--- src/rtl/kf_pkg.sv ---
// Shared definitions for the Kalman filter write-back controller.
// Latency: n/a (types, constants and a width helper only).
// Backpressure: n/a.
package kf_pkg;

    // Write-port source select, chosen once per cycle by the arbiter
    typedef logic [2:0] src_t;

    localparam src_t SRC_NONE = 3'd0;
    localparam src_t SRC_COMB = 3'd1;
    localparam src_t SRC_FIFO = 3'd2;
    localparam src_t SRC_DIV  = 3'd3;
    localparam src_t SRC_EXT  = 3'd4;

    // Occupancy counter width: must be able to represent DEPTH itself
    function automatic int cnt_w(input int depth);
        return $clog2(depth) + 1;
    endfunction

endpackage

--- src/rtl/kf_wb_ctrl_if.sv ---
// Result/request bundle between the sequencer+AU side and the write-back controller.
// Latency: n/a (wiring only).
// Backpressure: none; the bank write port is fire-and-forget.
interface kf_wb_ctrl_if #(
    parameter int W     = 24,
    parameter int ADDRW = 5
);
    logic             seq_wr;
    logic [ADDRW-1:0] seq_addr;
    logic             comb_valid;
    logic [W-1:0]     comb_data;
    logic             div_done;
    logic [W-1:0]     div_data;
    logic             ready;
    logic             ext_write;
    logic [ADDRW-1:0] ext_dir;
    logic [W-1:0]     ext_data;
    logic             bank_we;
    logic [ADDRW-1:0] bank_addr;
    logic [W-1:0]     bank_data;

    // Sequencer/AU/external side: drives requests and results, observes the bank port
    modport master (
        output seq_wr, seq_addr, comb_valid, comb_data, div_done, div_data,
               ready, ext_write, ext_dir, ext_data,
        input  bank_we, bank_addr, bank_data
    );

    // Controller side
    modport slave (
        input  seq_wr, seq_addr, comb_valid, comb_data, div_done, div_data,
               ready, ext_write, ext_dir, ext_data,
        output bank_we, bank_addr, bank_data
    );
endinterface

--- src/rtl/kf_wb_fifo.sv ---
// DEPTH x W synchronous FIFO for deferred AU results, with flush.
// Latency: push visible at head next cycle; head read combinationally.
// Backpressure: push while full is dropped unless a pop happens in the same cycle.
module kf_wb_fifo #(
    parameter int W     = 24,
    parameter int DEPTH = 4,
    parameter int CNTW  = $clog2(DEPTH) + 1
) (
    input  logic            clk,
    input  logic            rst,
    input  logic            flush_i,
    input  logic            push_i,
    input  logic            pop_i,
    input  logic [W-1:0]    wdata_i,
    output logic [W-1:0]    rdata_o,
    output logic            full_o,
    output logic            empty_o,
    output logic [CNTW-1:0] count_o
);
    localparam int PW = $clog2(DEPTH);

    logic [W-1:0]    mem_q [DEPTH];
    logic [PW-1:0]   wr_ptr_q, rd_ptr_q;
    logic [CNTW-1:0] cnt_q, cnt_d;
    logic            push_ok, pop_ok;

    assign empty_o = (cnt_q == '0);
    assign full_o  = (cnt_q == CNTW'(DEPTH));
    assign pop_ok  = pop_i && !empty_o;
    // A simultaneous pop frees a slot, so a full FIFO can still accept
    assign push_ok = push_i && (!full_o || pop_ok);
    assign rdata_o = mem_q[rd_ptr_q];
    assign count_o = cnt_q;
    assign cnt_d   = cnt_q + CNTW'(push_ok) - CNTW'(pop_ok);

    // Storage array; contents need no reset since occupancy gates every read
    always_ff @(posedge clk) begin
        if (push_ok) mem_q[wr_ptr_q] <= wdata_i;
    end

    // Pointers wrap naturally because DEPTH is a power of two
    always_ff @(posedge clk) begin
        if (rst || flush_i) begin
            wr_ptr_q <= '0;
            rd_ptr_q <= '0;
            cnt_q    <= '0;
        end else begin
            if (push_ok) wr_ptr_q <= wr_ptr_q + PW'(1);
            if (pop_ok)  rd_ptr_q <= rd_ptr_q + PW'(1);
            cnt_q <= cnt_d;
        end
    end
endmodule

--- src/rtl/kf_wb_ctrl.sv ---
// Write-back controller: arbitrates AU/FIFO/divide/external results onto the Data Bank write port.
// Latency: 1 cycle from decision inputs to registered bank_we/addr/data; data_out one cycle later.
// Backpressure: none; full FIFO drops (err_ovf), starved seq_wr writes nothing (err_unf).
module kf_wb_ctrl
    import kf_pkg::*;
#(
    parameter int W     = 24,
    parameter int ADDRW = 5,
    parameter int DEPTH = 4
) (
    input  logic                    clk,
    input  logic                    rst,
    input  logic                    clr,
    kf_wb_ctrl_if.slave             bus,
    output logic [W-1:0]            data_out,
    output logic [cnt_w(DEPTH)-1:0] fifo_cnt,
    output logic                    div_pend,
    output logic                    err_ovf,
    output logic                    err_unf
);
    localparam int CNTW = cnt_w(DEPTH);

    src_t             src;
    logic             unf_evt;
    logic             push, pop, push_drop, div_ovf;
    logic [W-1:0]     fifo_rdata;
    logic             fifo_full, fifo_empty;

    logic             bank_we_q, bank_we_d;
    logic [ADDRW-1:0] bank_addr_q, bank_addr_d;
    logic [W-1:0]     bank_data_q, bank_data_d;
    logic [W-1:0]     data_out_q;
    logic             div_pend_q, div_pend_d;
    logic [W-1:0]     div_data_q, div_data_d;
    logic             err_ovf_q, err_ovf_d;
    logic             err_unf_q, err_unf_d;

    // Source arbitration: external path owns the port when the sequencer is idle,
    // otherwise seq_wr takes comb result, then oldest deferred result, then divide slot
    always_comb begin
        src     = SRC_NONE;
        unf_evt = 1'b0;
        if (bus.ready) begin
            if (bus.ext_write) src = SRC_EXT;
        end else if (bus.seq_wr) begin
            if (bus.comb_valid)   src = SRC_COMB;
            else if (!fifo_empty) src = SRC_FIFO;
            else if (div_pend_q)  src = SRC_DIV;
            else                  unf_evt = 1'b1;
        end
    end

    // A comb result not consumed directly by the sequencer is deferred
    assign push      = bus.comb_valid && !(bus.seq_wr && !bus.ready);
    assign pop       = (src == SRC_FIFO);
    assign push_drop = push && fifo_full && !pop;
    assign div_ovf   = bus.div_done && div_pend_q && (src != SRC_DIV);

    kf_wb_fifo #(
        .W     (W),
        .DEPTH (DEPTH),
        .CNTW  (CNTW)
    ) u_fifo (
        .clk     (clk),
        .rst     (rst),
        .flush_i (clr),
        .push_i  (push),
        .pop_i   (pop),
        .wdata_i (bus.comb_data),
        .rdata_o (fifo_rdata),
        .full_o  (fifo_full),
        .empty_o (fifo_empty),
        .count_o (fifo_cnt)
    );

    // Next-state for the write port, divide slot and sticky error flags
    always_comb begin
        bank_we_d   = 1'b0;
        bank_addr_d = '0;
        bank_data_d = '0;
        case (src)
            SRC_EXT:  begin bank_we_d = 1'b1; bank_addr_d = bus.ext_dir;  bank_data_d = bus.ext_data;  end
            SRC_COMB: begin bank_we_d = 1'b1; bank_addr_d = bus.seq_addr; bank_data_d = bus.comb_data; end
            SRC_FIFO: begin bank_we_d = 1'b1; bank_addr_d = bus.seq_addr; bank_data_d = fifo_rdata;    end
            SRC_DIV:  begin bank_we_d = 1'b1; bank_addr_d = bus.seq_addr; bank_data_d = div_data_q;    end
            default:  ;
        endcase

        // New divide result wins over a same-cycle consume, keeping the slot full
        div_pend_d = div_pend_q;
        div_data_d = div_data_q;
        if (src == SRC_DIV) div_pend_d = 1'b0;
        if (bus.div_done) begin
            div_pend_d = 1'b1;
            div_data_d = bus.div_data;
        end

        err_ovf_d = err_ovf_q | push_drop | div_ovf;
        err_unf_d = err_unf_q | unf_evt;
    end

    // Registered write port, divide slot and error flags; clr flushes like reset
    always_ff @(posedge clk) begin
        if (rst || clr) begin
            bank_we_q   <= 1'b0;
            bank_addr_q <= '0;
            bank_data_q <= '0;
            div_pend_q  <= 1'b0;
            div_data_q  <= '0;
            err_ovf_q   <= 1'b0;
            err_unf_q   <= 1'b0;
        end else begin
            bank_we_q   <= bank_we_d;
            bank_addr_q <= bank_addr_d;
            bank_data_q <= bank_data_d;
            div_pend_q  <= div_pend_d;
            div_data_q  <= div_data_d;
            err_ovf_q   <= err_ovf_d;
            err_unf_q   <= err_unf_d;
        end
    end

    // Last written value; survives clr so software can still read it back
    always_ff @(posedge clk) begin
        if (rst)                   data_out_q <= '0;
        else if (clr)              data_out_q <= data_out_q;
        else if (bank_we_q)        data_out_q <= bank_data_q;
    end

    assign bus.bank_we   = bank_we_q;
    assign bus.bank_addr = bank_addr_q;
    assign bus.bank_data = bank_data_q;
    assign data_out      = data_out_q;
    assign div_pend      = div_pend_q;
    assign err_ovf       = err_ovf_q;
    assign err_unf       = err_unf_q;
endmodule

--- src/flat_wrapper.sv ---
// flat-port wrapper written by rule: the top's interface ports become plain ports
module kf_wb_ctrl_flat import kf_pkg::*;
#(
    parameter int W     = 24,
    parameter int ADDRW = 5,
    parameter int DEPTH = 4
)
  (clk, rst, clr, data_out, fifo_cnt, div_pend, err_ovf, err_unf, bus_seq_wr, bus_seq_addr, bus_comb_valid, bus_comb_data, bus_div_done, bus_div_data, bus_ready, bus_ext_write, bus_ext_dir, bus_ext_data, bus_bank_we, bus_bank_addr, bus_bank_data);
  kf_wb_ctrl_if #(.W(W), .ADDRW(ADDRW)) bus_i ();
  input  logic clk;
  input  logic rst;
  input  logic clr;
  output logic [W-1:0] data_out;
  output logic [cnt_w(DEPTH)-1:0] fifo_cnt;
  output logic div_pend;
  output logic err_ovf;
  output logic err_unf;
  input wire logic [$bits(bus_i.seq_wr)-1:0] bus_seq_wr;
  input wire logic [$bits(bus_i.seq_addr)-1:0] bus_seq_addr;
  input wire logic [$bits(bus_i.comb_valid)-1:0] bus_comb_valid;
  input wire logic [$bits(bus_i.comb_data)-1:0] bus_comb_data;
  input wire logic [$bits(bus_i.div_done)-1:0] bus_div_done;
  input wire logic [$bits(bus_i.div_data)-1:0] bus_div_data;
  input wire logic [$bits(bus_i.ready)-1:0] bus_ready;
  input wire logic [$bits(bus_i.ext_write)-1:0] bus_ext_write;
  input wire logic [$bits(bus_i.ext_dir)-1:0] bus_ext_dir;
  input wire logic [$bits(bus_i.ext_data)-1:0] bus_ext_data;
  output wire logic [$bits(bus_i.bank_we)-1:0] bus_bank_we;
  output wire logic [$bits(bus_i.bank_addr)-1:0] bus_bank_addr;
  output wire logic [$bits(bus_i.bank_data)-1:0] bus_bank_data;
  assign bus_i.seq_wr = bus_seq_wr;
  assign bus_i.seq_addr = bus_seq_addr;
  assign bus_i.comb_valid = bus_comb_valid;
  assign bus_i.comb_data = bus_comb_data;
  assign bus_i.div_done = bus_div_done;
  assign bus_i.div_data = bus_div_data;
  assign bus_i.ready = bus_ready;
  assign bus_i.ext_write = bus_ext_write;
  assign bus_i.ext_dir = bus_ext_dir;
  assign bus_i.ext_data = bus_ext_data;
  assign bus_bank_we = bus_i.bank_we;
  assign bus_bank_addr = bus_i.bank_addr;
  assign bus_bank_data = bus_i.bank_data;
  kf_wb_ctrl #(.W(W), .ADDRW(ADDRW), .DEPTH(DEPTH)) u_core (.clk(clk), .rst(rst), .clr(clr), .bus(bus_i), .data_out(data_out), .fifo_cnt(fifo_cnt), .div_pend(div_pend), .err_ovf(err_ovf), .err_unf(err_unf));
endmodule
--- config.mk ---
export PLATFORM = asap7
export DESIGN_NAME = kf_wb_ctrl_flat
export DESIGN_NICKNAME = d
export VERILOG_FILES = /design/src/rtl/kf_pkg.sv /design/src/rtl/kf_wb_ctrl_if.sv /design/src/rtl/kf_wb_fifo.sv /design/src/rtl/kf_wb_ctrl.sv /design/src/flat_wrapper.sv
export SDC_FILE = /design/constraint.sdc
export NUM_CORES = 1
export LEC_CHECK = 0
export BUFFER_PORTS_ARGS = -buffer_cell BUFx2_ASAP7_75t_R
export CORE_UTILIZATION = 45
export CORNER = WC
export CTS_BUF_LIST = BUFx2_ASAP7_75t_R BUFx4_ASAP7_75t_R BUFx8_ASAP7_75t_R
export CTS_CLUSTER_DIAMETER = 25
export DETAILED_ROUTE_END_ITERATION = 7
export PLACE_DENSITY = 0.67
export SLEW_MARGIN = 15
export SYNTH_ARGS = -nofsm -noshare
export SYNTH_HDL_FRONTEND = slang
export SYNTH_SLANG_ARGS = --single-unit
--- constraint.sdc ---
# times in ps, capacitances in fF
create_clock -name clk -period 1361 [get_ports clk]
set_input_delay 340.25 -clock clk [delete_from_list [all_inputs] [get_ports clk]]
set_output_delay 340.25 -clock clk [all_outputs]
set_load 2 [all_outputs]
======== Word-level counts from Yosys, hierarchy flattened ========
Memories as Yosys holds them, arrays and structs flattened. A register that Yosys moved wholly into a read port is not among the register bits.
Cells that the tools add are included.
storage, ports and cells
  register bits after elaboration ......... 88
  memory bits (writable) .................. 96
  output and inout bits ................... 60
  word-level logic and storage cells ...... 66
  memories ................................ 1
memories
  name                 words  bits a word  read ports  clocked after Yosys merged registers in  write ports  RTL line          text
  u_core.u_fifo.mem_q  4      24           1           1                                        1            kf_wb_fifo.sv:22  logic [W-1:0] mem_q [DEPTH];
cells by class
  add/sub/neg operators ................... 4
  eq/ne operators ......................... 6
  multiplexer cells ....................... 20
  bitwise gates (word level) .............. 4
  reductions and logical operators ........ 20
operators with widths
  kind                                                              number
  24-bit one-hot mux with 4 select lines                            1
  3-bit two-way mux                                                 5
  1-bit two-way mux                                                 10
  5-bit one-hot mux with 2 select lines                             1
  1-bit logical AND                                                 8
  3-bit by 2-bit == test with 1-bit output (second input constant)  2
  3-bit == test (second input constant)                             2
  2-bit two-way mux                                                 3
  1-bit logical NOT                                                 5
  2-bit by 1-bit adder with 2-bit output (second input constant)    2
  4-bit OR reduction                                                1
  3-bit by 1-bit adder with 3-bit output                            1
  3-bit by 1-bit == test with 1-bit output (second input constant)  1
  3-bit logical NOT                                                 1
  3-bit by 2-bit != test with 1-bit output (second input constant)  1
  1-bit bitwise OR                                                  3
  3-bit OR reduction                                                1
  3-bit by 1-bit subtractor with 3-bit output                       1
  1-bit logical OR                                                  2
  2-bit AND reduction                                               1
  2-bit nonzero test                                                1
  1-bit inverter                                                    1

======== Logic depth before layout (Yosys ltp) ========
Gate-level depths: netlist (run 1).
  depth in word-level cells ............... 11
  gate-level depth with buffers ........... 8
  gate-level depth less buffers ........... 7

======== By module ========
A second synthesis (run 1) with hierarchy kept.
unflattened totals
  cells, all modules ...................... 1048
  area, all modules ....................... 131.016 um^2
modules (own cells, without submodules)
  module      instances  cells each  area each (um^2)
  kf_wb_fifo  1          580         71.792
  kf_wb_ctrl  1          468         59.224

======== Worst setup path before layout (run 1) ========
OpenSTA, ideal clock, no wires.
  kind .................................... in2reg
  start point ............................. input port bus_ready
  end point ............................... register u_core.u_fifo.cnt_q[2] (netlist: u_core.u_fifo.count_o[2])
  arrival ................................. 680.8 ps
  data required time ...................... 1332.9 ps
  slack ................................... 652.1 ps
  stages on the path ...................... 8
  buffers on the path ..................... 1
  cell sequence ........................... INVx1 AO221x1 BUFx2 AO21x1 FAx1 XNOR2x2 XNOR2x2 AND2x2
between the ends
  word-level cells in the longest chain between the ends .. 7
ends and longest elaborated chain
  what                                                                           RTL line                            text
  from (decl)                                                                    flat_wrapper.sv:24                  input wire logic [$bits(bus_i.ready)-1:0] bus_ready;
  3-bit two-way mux or 1-bit logical NOT (tied branches)                         kf_wb_ctrl.sv:43, kf_wb_ctrl.sv:54
  3-bit by 2-bit == test with 1-bit output or 1-bit logical AND (tied branches)  kf_wb_ctrl.sv:55, kf_wb_ctrl.sv:54
  1-bit logical AND or 1-bit logical NOT (tied branches)                         kf_wb_fifo.sv:29, kf_wb_ctrl.sv:54
  1-bit logical OR or 1-bit logical AND (tied branches)                          kf_wb_fifo.sv:31, kf_wb_ctrl.sv:54
  1-bit logical AND                                                              kf_wb_fifo.sv:31                    assign push_ok = push_i && (!full_o || pop_ok);
  3-bit by 1-bit adder with 3-bit output                                         kf_wb_fifo.sv:34                    assign cnt_d = cnt_q + CNTW'(push_ok) - CNTW'(pop_ok);
  3-bit by 1-bit subtractor with 3-bit output *                                  kf_wb_fifo.sv:34
  to (signal assigned)                                                           kf_wb_fifo.sv:50                    cnt_q <= cnt_d;
  to (decl)                                                                      kf_wb_fifo.sv:24                    logic [CNTW-1:0] cnt_q, cnt_d;
Every way passes the cells marked *; elsewhere a longest branch is shown, timed or not.
A chain may end at the register's enable or synchronous reset.

======== Worst setup path in the final report (run 1) ========
  start point ............................. input port bus_ready
  end point ............................... memory u_core.u_fifo.mem_q[2][11]
between the ends
  word-level cells in the longest chain between the ends .. 7
ends and longest elaborated chain
  what                                                                           RTL line                            text
  3-bit two-way mux or 1-bit logical NOT (tied branches)                         kf_wb_ctrl.sv:43, kf_wb_ctrl.sv:54
  3-bit by 2-bit == test with 1-bit output or 1-bit logical AND (tied branches)  kf_wb_ctrl.sv:55, kf_wb_ctrl.sv:54
  1-bit logical AND or 1-bit logical NOT (tied branches)                         kf_wb_fifo.sv:29, kf_wb_ctrl.sv:54
  1-bit logical OR or 1-bit logical AND (tied branches)                          kf_wb_fifo.sv:31, kf_wb_ctrl.sv:54
  1-bit logical AND *                                                            kf_wb_fifo.sv:31
  1-bit two-way mux *                                                            kf_wb_fifo.sv:38                    if (push_ok) mem_q[wr_ptr_q] <= wdata_i;
  1-bit two-way mux (not written as such) *                                      kf_wb_fifo.sv:38
  to (decl)                                                                      kf_wb_fifo.sv:22
Marked as above.

==> out/metrics.yaml, run 1 <==
global_route:
  grt_use_m2: 0.234
  grt_usage: 0.0902
  grt-ovfl-total: 0
  grt_pass1_wl_um: 4240
  gr-usage-m4: 0.0238
  grt_pass1_vias: 7966
  grt_max_degree: 66
  grt-busiest-layer: "M2"
  grt.m3_usage: 0.158
floorplan:
  core_area_um2: 290
  dieArea_um2: 365
  die_h_um: 19.1
  initial_core_util: 0.453
  ioPinCount: 150
  rows: 63
  die_w_um: 19.1
sta:
  finalCritPeriodShare: 0.534
  fin_setup_tns_ps: 0
  fin_crit_ps: 727
  timing.fmax_mhz: 1380
  skew_ps: 9.93
  tightest_slew_ps: 248
  hold_viol: 0
  drv_slew: 0
  rsz0062_at_grt: "false"
  setup_viol: 0
  maxSlewHeadroom: 0.226
routing:
  dr_total_vias: 9204
  viasPerCell: 7.45
  first_iter_violations: 282
  drc_errors: 0
  wl_per_cell_um: 2.24
  first_pass_iters: 4
  ant_nets: 0
  wirelength_um: 2770
clock_network:
  cts_htree_levels: 4
  cts-root-buf: "BUFx4"
  cts_setup_buffers: 0
  path_clk_slew_ps: 28
  clock_sinks: 186
  clk_path_buf_depth: 2
  ctsResizeCount: 0
  cts_hold_buffers: 0
  clk_latency_ps: 119
  cts_tree: "built"
  cts_made_buffers: 17
setup_path:
  cp-start-kind: "primary input"
  cp_common_cell: "BUFx2"
  cp-end-kind: "register"
  crit_path_top_delay_cell: "AO221x2"
  worst-r2r-cell-count: 5
  crit_buf_inv: 3
  critPathMaxFanout: 42
  crit_type: "in2reg"
  cp.depth: 6
  max_stage_delay_ps: 154
  worstPathArrival_ps: 816
  path_delay_family: "buffers and inverters"
  path_cells: "BUFx2 > INVx1 > AO221x2 > BUFx2 > OR4x1 > OA21x2"
  required_ps: 1451
place:
  dp_hpwl_um: 1890
  gp_congestion: 0.575
  dpl.cell_count: 1200
  io_buffers: 149
finish:
  layout_common_cells: "INVx1, DFFHQNx1, BUFx2"
  final_common_cell: "INVx1"
  layout.nets: 1190
  area_growth_pct: 5.33
  n_fill_cell: 1522
  diodes: 0
  final_cells: 1235
  drive_gt1_frac: 0.430
power_and_ir_drop:
  vdd_drop_max_mv: 0.962
  power_leakage_nw: 1740
  power_mw: 0.292
  power_density_mw_per_mm2: 2110
hold_path:
  hp-class: "reg2reg"
  hold_depth: 2
logic_synthesis:
  synth-simple-area-share: 0.164
  avgSynthCellArea_um2: 0.123
  synth_comb_area_leader: "compound AO/OA/AOI/OAI gates"
  synth_xor_area_frac: 0.00488
  ys_seq_area_frac: 0.412
  post_synth_inst_count: 1068
  ys_ff_latch: 186
  synthDistinctLibCells: 31
  postSynth.asyncResetShare: 0
  synthFlopType: "DFFHQNx1"
  synth_fp_nets: 1159
  synth_compound_area_frac: 0.245
  netlist_area_um2: 131
  ys.warnings.count: 1
  synthAdderAreaFrac: 0.00155
job:
  cap_violations: 0
status:
  status: "completed"
[power breakdown]
part	total, mW	leakage [nW]	internal (mW)	switching, mW
clock network	0.0809	70.2	0.0359	0.0449
registers	0.160	511	0.151	0.00809
logic	0.0516	1160	0.0285	0.0219
[cell usage after synthesis (2+ instances only)]
master | number | area [µm²]
AND2x2 | 16 | 1.40
BUFx3 | 18 | 1.57
AO32x1 | 5 | 0.583
BUFx2 | 118 | 8.60
AND4x1 | 24 | 2.45
OR3x1 | 3 | 0.262
NAND2x1 | 96 | 8.40
OR4x1 | 73 | 7.45
AO21x1 | 28 | 2.45
DFFHQNx1 | 186 | 54.2
OA211x2 | 120 | 14.0
INVx1 | 209 | 9.14
XNOR2x2 | 4 | 0.642
BUFx12f | 2 | 0.525
BUFx6f | 17 | 2.48
NOR2x1 | 2 | 0.175
AND3x1 | 7 | 0.612
AO222x2 | 24 | 4.20
INVx2 | 2 | 0.117
OA21x2 | 103 | 10.5
[routing by layer]
metal,up-vias,part of all wire,wire length (µm)
M7,-,0,0
M6,0,0,0
M5,0,0.040,112
M4,105,0.10,284
M3,585,0.43,1190
M2,4908,0.43,1180
M1,3606,-,-
[per-stage QoR]
stage / setup slack, ps / cell area (µm²) / hold slack (ps) / utilization
detailed placement: 534 / 134 / 100 / 0.461
finish: 634 / 139 / 101 / 0.477
global placement: 537 / 134 / 100 / 0.461
floorplan: 652 / 131 / 97.6 / -
CTS: 655 / 138 / 101 / 0.475
global route: 634 / 139 / 103 / 0.477
[path summary, 6_finish.rpt]
path         slack [ps]                              startpoint                                    to
max reg2reg         679  u_core.u_fifo.wr_ptr_q[0]$_SDFFE_PP0P_  u_core.u_fifo.mem_q[1][20]$_DFFE_PP_
max                 634                               bus_ready  u_core.u_fifo.mem_q[2][11]$_DFFE_PP_
min reg2reg         101    u_core.u_fifo.mem_q[2][19]$_DFFE_PP_  u_core.u_fifo.mem_q[2][19]$_DFFE_PP_
min                 101    u_core.u_fifo.mem_q[2][19]$_DFFE_PP_  u_core.u_fifo.mem_q[2][19]$_DFFE_PP_
[state kept, by name, indices dropped and copies added (netlist names), named ones only]
name	count
u_core.div_data_q	24
u_core.u_fifo.wr_ptr_q	2
u_core.err_unf	1
u_core.u_fifo.mem_q	96
u_core.bus.bank_we	1
u_core.data_out	24
u_core.err_ovf	1
u_core.div_pend	1
u_core.u_fifo.count_o	3
u_core.bus.bank_data	24
u_core.bus.bank_addr	5
u_core.u_fifo.rd_ptr_q	2
[cell type report]
cell class	instances	area, µm²	area share
well taps	126	3.67	0.0265
clock inverters	11	0.933	0.00674
clock buffers	18	2.97	0.0215
repair buffers	168	12.6	0.0909
flip-flops and latches	186	54.3	0.392
multi-input cells	514	54.6	0.394
inverters	212	9.40	0.0679
[worst min-delay path: cells and delay by family (launching register included)]
kind,cells,cell delay [ps]
DFF,1,73
AOI/OAI and AO/OA,1,36
buffers and inverters,1,15
[cell families (layout without fill, tap and decap cells)]
group	Yosys count	in the layout
XOR/XNOR	4	4
AND/OR/NAND/NOR	226	226
adder cells (fa/ha/maj)	1	1
flip-flops	186	186
AO/OA/AOI/OAI	283	283
buffers and inverters	368	409
Note: power is estimated with default switching activity, not from simulation.
==> run 2: changes to the inputs <==
--- a/config.mk
+++ b/config.mk
@@ -5,6 +5,7 @@
 export SDC_FILE = /design/constraint.sdc
 export NUM_CORES = 1
 export LEC_CHECK = 0
+export ABC_AREA = 1
 export BUFFER_PORTS_ARGS = -buffer_cell BUFx2_ASAP7_75t_R
 export CORE_UTILIZATION = 45
 export CORNER = WC
==> constraint.sdc (replaced) <==
# times in ps, capacitances in fF
create_clock -name clk -period 760 [get_ports clk]
set_input_delay 190 -clock clk [delete_from_list [all_inputs] [get_ports clk]]
set_output_delay 190 -clock clk [all_outputs]
set_load 2 [all_outputs]
==> out/metrics.yaml, run 2 <==
status:
  status: "completed"
power_and_ir_drop:
  power_density_mw_per_mm2: 3440  # +63%
  vdd_drop_max_mv: 1.46  # +52%
  power_leakage_nw: 1770  # +1.8%
sta:
  tightest_slew_ps: 242  # -5.56 ps
  rsz0062_at_grt: "false"
  setup_viol: 0  # unchanged
  hold_viol: 0  # unchanged
  drv_slew: 0  # unchanged
  fin_crit_ps: 524
  holdWs_ps: 75.5  # -25.0 ps
  fin_setup_tns_ps: 0  # unchanged
  finalCritPeriodShare: 0.689
  maxSlewHeadroom: 0.244  # +0.0174
  skew_ps: 8.59  # -1.34 ps
  timing.fmax_mhz: 1910
routing:
  drc_errors: 0  # unchanged
  first_iter_violations: 163  # -42%
  wirelength_um: 2630  # -5.0%
  wl_per_cell_um: 2.01  # -10%
  wirelength_m2_um: 1200  # +1.0%
  ant_nets: 0  # unchanged
  viasPerCell: 6.72  # -9.8%
  first_pass_iters: 4  # unchanged
  wl_m3_um: 1150  # -3.5%
  dr_total_vias: 8786  # -4.5%
  wl_m4_um: 197  # -31%
global_route:
  grt-ovfl-total: 0  # unchanged
  grt_pass1_wl_um: 4180  # -1.3%
  grt_usage: 0.0847  # -0.00548
  grt_max_degree: 65  # -1.5%
  grt_pass1_vias: 8147  # +2.3%
finish:
  largest_register_ff_count: 96  # unchanged
  final_cells: 1307  # +5.8%
  n_fill_cell: 1618  # +6.3%
  layout_common_cells: "NAND2x1, DFFHQNx1, BUFx2"
  final_common_cell: "NAND2x1"
  diodes: 0  # unchanged
  area_growth_pct: 8.43
  final_core_util: 0.492  # +0.0147
  drive_gt1_frac: 0.261  # -0.169
  layout.nets: 1255  # +5.5%
  top_register: "u_core.u_fifo.mem_q"
setup_path:
  cp-start-kind: "register"
  max_stage_delay_ps: 171  # +17 ps
  path_cells: "INVx3 > BUFx2 > AO21x1 > AND2x2"
  cp-end-kind: "register"
  required_ps: 863  # -587 ps
  worstPathArrival_ps: 627  # -189 ps
  r2r_start: "u_core.u_fifo.wr_ptr_q[1]$_SDFFE_PP0P_"
  r2r-end: "u_core.u_fifo.wr_ptr_q[1]$_SDFFE_PP0P_"
  crit_type: "reg2reg"
  worst-r2r-cell-count: 4  # -1
  reg2reg_slack_ps: 236  # -442 ps
  crit_path_top_delay_cell: "DFFHQNx3"
  critPathMaxFanout: 26  # -38%
hold_path:
  min_from: "u_core.u_fifo.mem_q[1][9]$_DFFE_PP_"
  hold_end: "u_core.u_fifo.mem_q[1][9]$_DFFE_PP_"
  hp-class: "reg2reg"
  hold_depth: 1  # -1
floorplan:
  initial_core_util: 0.454  # +0.000671
  rows: 65  # +3.2%
  ioPinCount: 150  # unchanged
  die_w_um: 19.6  # +2.9%
  die_h_um: 19.6  # +2.9%
  dieArea_um2: 386  # +5.9%
  core_area_um2: 309  # +6.4%
logic_synthesis:
  netlist_area_um2: 140  # +6.6%
  ys.warnings.count: 1  # unchanged
  ys_seq_area_frac: 0.387  # -0.0255
  synthDominantCellAreaShare: 0.387  # -0.0255
  synthTopCellsByArea: "DFFHQNx1, NAND2x1, OAI21x1"
  ys_ff_latch: 186  # unchanged
  ys_top_cells_by_count: "DFFHQNx1, NAND2x1, INVx1"
  avgSynthCellArea_um2: 0.128  # +3.8%
  synth.most_common_cell: "DFFHQNx1"
  postSynth.asyncResetShare: 0  # unchanged
  post_synth_inst_count: 1097  # +2.7%
  synthFlopType: "DFFHQNx1"
  synth_fp_nets: 1188  # +2.5%
  synth_top_area_cell: "DFFHQNx1"
  synthDistinctLibCells: 30  # -3.2%
clock_network:
  cts_setup_buffers: 0  # unchanged
  cts_made_buffers: 17  # unchanged
  cts_tree: "built"
  cts_htree_levels: 4  # unchanged
  ctsResizeCount: 0  # unchanged
  cts-root-buf: "BUFx4"
  clk_latency_ps: 119  # about the same
  cts_hold_buffers: 0  # unchanged
  path_clk_slew_ps: 30  # +2 ps
  clock_sinks: 186  # unchanged
  clk_path_buf_depth: 2  # unchanged
place:
  gp_congestion: 0.573  # -0.35%
  dp_hpwl_um: 1930  # +2.3%
  dpl.cell_count: 1273  # +6.1%
  io_buffers: 149  # unchanged
job:
  cap_violations: 0  # unchanged
-- run 2: worst max-delay path by stage --
stage / start / endpoint / slack (ps) / cells past startpoint
2_1_floorplan: bus_ready / u_core.u_fifo.count_o[2]$_SDFF_PP0_ / 223 / 10
3_3_place_gp: bus_seq_wr / u_core.u_fifo.mem_q[2][6]$_DFFE_PP_ / 181 / 7
3_5_place_dp: bus_seq_wr / u_core.u_fifo.mem_q[0][4]$_DFFE_PP_ / 172 / 7
4_1_cts: u_core.u_fifo.count_o[0]$_SDFF_PP0_ / fifo_cnt[0] / 236 / 2
5_1_grt: u_core.u_fifo.wr_ptr_q[1]$_SDFFE_PP0P_ / u_core.u_fifo.mem_q[1][21]$_DFFE_PP_ / 222 / 5
6_report: u_core.u_fifo.wr_ptr_q[1]$_SDFFE_PP0P_ / u_core.u_fifo.wr_ptr_q[1]$_SDFFE_PP0P_ / 236 / 4
-- run 2: metal layers --
layer,vias to the layer above,track usage
M7,-,0
M6,0,0
M5,2,0.0253
M4,82,0.0235
M3,380,0.152
M2,4710,0.215
M1,3612,-
-- run 2: final cells by class --
cell class	count	area (µm²)	share of cell area
clock buffers	18	2.97	0.0196
clock inverters	14	2.23	0.0147
multi-input cells	654	69.6	0.458
well taps	130	3.79	0.0249
inverters	137	6.08	0.0400
repair buffers	168	13.0	0.0857
flip-flops and latches	186	54.3	0.357
-- run 2: per-stage QoR --
| stage | power, mW | setup WS (ps) | area [µm²] |
|---|---|---|---|
| after CTS | 0.526 | 236 | 151 |
| after global placement | 0.375 | 181 | 146 |
| final | 0.523 | 236 | 152 |
| after detailed placement | 0.376 | 172 | 146 |
| after global routing | 0.539 | 222 | 152 |
| after floorplan | 0.364 | 223 | 140 |
-- run 2: critical path: cells and delay by family (launching register included) --
family / cells / cell delay [ps]
buf+inv: 2 / 240
flops: 1 / 171
compound gates: 1 / 53
simple gates: 1 / 30
-- run 2: report_power, final --
group | switching, mW | internal [mW] | leakage [nW]
clock | 0.0883 | 0.0677 | 78.4
combinational | 0.0431 | 0.0378 | 1150
sequential | 0.0172 | 0.268 | 542
total | 0.149 | 0.373 | 1770
-- run 2: kinds of logic (layout without fill, tap and decap cells) --
logic type	count (synthesis)	in the layout	synth area share
buffers and inverters	257	337	0.117
AND/OR/NAND/NOR	312	312	0.225
AO/OA/AOI/OAI	338	338	0.267
flip-flops	186	186	0.387
adder cells (fa/ha/maj)	1	1	0.00146
XOR/XNOR	3	3	0.00343
==> run 3: changes to the inputs <==
--- a/config.mk
+++ b/config.mk
@@ -5,14 +5,14 @@
 export SDC_FILE = /design/constraint.sdc
 export NUM_CORES = 1
 export LEC_CHECK = 0
-export ABC_AREA = 1
+export ABC_AREA = 0
 export BUFFER_PORTS_ARGS = -buffer_cell BUFx2_ASAP7_75t_R
 export CORE_UTILIZATION = 45
 export CORNER = WC
 export CTS_BUF_LIST = BUFx2_ASAP7_75t_R BUFx4_ASAP7_75t_R BUFx8_ASAP7_75t_R
 export CTS_CLUSTER_DIAMETER = 25
 export DETAILED_ROUTE_END_ITERATION = 7
-export PLACE_DENSITY = 0.67
+export PLACE_DENSITY = 0.69
 export SLEW_MARGIN = 15
 export SYNTH_ARGS = -nofsm -noshare
 export SYNTH_HDL_FRONTEND = slang
==> constraint.sdc (replaced) <==
# times in ps, capacitances in fF
create_clock -name clk -period 470 [get_ports clk]
set_input_delay 117.5 -clock clk [delete_from_list [all_inputs] [get_ports clk]]
set_output_delay 117.5 -clock clk [all_outputs]
set_load 2 [all_outputs]
==> out/metrics.yaml, run 3 (synthesis gave the netlist of run 1 again) <==
hold_path:
  hp-class: "in2reg"
sta:
  maxSlewHeadroom: 0.285  # +0.0418
  hold_viol: 0  # unchanged
  tightest_slew_ps: 229  # -13.4 ps
  finalCritPeriodShare: 0.965  # +0.276
  fin_setup_tns_ps: 0  # unchanged
  timing.fmax_mhz: 2210  # +15%
  fin_crit_ps: 453  # -70.1 ps
  skew_ps: 10.0  # +1.41 ps
  setup_viol: 0  # unchanged
  drv_slew: 0  # unchanged
  rsz0062_at_grt: "false"
setup_path:
  cp-start-kind: "register"
  required_ps: 581  # -282 ps
  crit_type: "reg2reg"
  worstPathArrival_ps: 565  # -62 ps
  critPathMaxFanout: 58  # +120%
  cp-end-kind: "register"
place:
  io_buffers: 149  # unchanged
  dpl.cell_count: 1225  # -3.8%
  gp_congestion: 0.564  # -1.5%
  dp_hpwl_um: 1880  # -2.5%
finish:
  n_fill_cell: 1499  # -7.4%
  final_cells: 1257  # -3.8%
  drive_gt1_frac: 0.440  # +0.179
  largest_register_ff_count: 96  # unchanged
  final_common_cell: "INVx1"
  multi_input_area_um2: 54.6  # -22%
  regArea_um2: 54.3  # unchanged
  diodes: 0  # unchanged
  layout_common_cells: "INVx1, DFFHQNx1, BUFx2"
  layout.nets: 1209  # -3.7%
  top_register: "u_core.u_fifo.mem_q"
  area_growth_pct: 7.93
routing:
  first_pass_iters: 4  # unchanged
  wl_per_cell_um: 2.19  # +8.5%
  viasPerCell: 7.29  # +8.5%
  dr_total_vias: 9169  # +4.4%
  ant_nets: 0  # unchanged
  wirelength_um: 2750  # +4.4%
  first_iter_violations: 209  # +28%
  drc_errors: 0  # unchanged
floorplan:
  ioPinCount: 150  # unchanged
  core_area_um2: 290  # -6.0%
  initial_core_util: 0.453  # -0.000671
  dieArea_um2: 365  # -5.6%
  die_w_um: 19.1  # -2.8%
  rows: 63  # -3.1%
  die_h_um: 19.1  # -2.8%
global_route:
  grt-ovfl-total: 0  # unchanged
  grt_pass1_vias: 8147  # unchanged
  grt_usage: 0.0904  # +0.00567
  grt_pass1_wl_um: 4220  # +0.93%
  grt_max_degree: 76  # +17%
power_and_ir_drop:
  power_density_mw_per_mm2: 6120  # +78%
  power_mw: 0.868  # +66%
  vdd_drop_max_mv: 2.26  # +54%
  power_leakage_nw: 1800  # +1.7%
status:
  status: "completed"
clock_network:
  clock_sinks: 186  # unchanged
  cts_tree: "built"
  cts-root-buf: "BUFx4"
  path_clk_slew_ps: 30  # about the same
  clk_path_buf_depth: 2  # unchanged
  clk_latency_ps: 121  # +2 ps
  cts_made_buffers: 17  # unchanged
  cts_htree_levels: 4  # unchanged
job:
  cap_violations: 0  # unchanged
run 3: cell count changes in the layout (fill, tap and decap cells not counted), moves of 28 or more:
cell / before / now
INVx1: 133 / 208
AOI21x1: 79 / 0
NOR2x1: 49 / 2
OAI21x1: 115 / 1
OR4x1: 0 / 73
NAND3x1: 49 / 1
OA211x2: 24 / 120
OA21x2: 55 / 103
AO21x1: 56 / 28
NAND2x1: 185 / 96
run 3: repair_timing:
| item | in CTS | in global routing |
|---|---|---|
| setup endpoints to repair | 0 | 9 |
| hold buffers | 0 | 0 |
| resized for setup | 0 | 1 |
| setup buffers | 0 | 0 |
run 3: worst paths after layout:
check                                         start                                    to  slack (ps)  cells after the start
max             u_core.u_fifo.count_o[0]$_SDFF_PP0_  u_core.u_fifo.mem_q[3][10]$_DFFE_PP_          17                      6
min                                  bus_ext_dir[0]    u_core.bus.bank_addr[0]$_SDFF_PP0_          53                      3
max reg2reg     u_core.u_fifo.count_o[0]$_SDFF_PP0_  u_core.u_fifo.mem_q[3][10]$_DFFE_PP_          17                      6
min reg2reg  u_core.u_fifo.rd_ptr_q[1]$_SDFFE_PP0P_                              register          99                      2
run 3: worst max-delay path, stage by stage (launching register included):
cell      delay (ps)
DFFHQNx1          99
AND2x2            47
AO221x2           58
BUFx6f            54
BUFx4f            68
OR4x1             63
OA21x2            29
run 3: layout make-up:
type / instances / area share
multi-input cells: 514 / 0.385
clock buffers: 20 / 0.0220
well taps: 126 / 0.0259
repair buffers: 187 / 0.103
inverters: 212 / 0.0662
clock inverters: 12 / 0.0151
flip-flops and latches: 186 / 0.383
run 3: where the power goes:
| part | total (mW) | switching, mW | internal [mW] |
|---|---|---|---|
| combinational | 0.152 | 0.0651 | 0.0852 |
| clock | 0.256 | 0.144 | 0.113 |
| sequential | 0.460 | 0.0217 | 0.438 |
run 3: through the flow:
stage	cell area, µm²	setup slack, ps	hold slack, ps	util
after floorplan	132	-7.01	97.6	-
after global placement	137	0.0613	100	0.471
after detailed placement	137	-2.09	100	0.471
after CTS	142	22.5	49.3	0.489
after global routing	142	3.26	45.0	0.489
final	142	16.5	52.7	0.489
run 3: metal layers:
metal | up-vias | wire (µm) | GRT usage
M1 | 3647 | - | -
M6 | 0 | 0 | 0
M3 | 585 | 1190 | 0.161
M7 | - | 0 | 0
M5 | 2 | 116 | 0.0314
M4 | 102 | 268 | 0.0238
M2 | 4833 | 1180 | 0.229
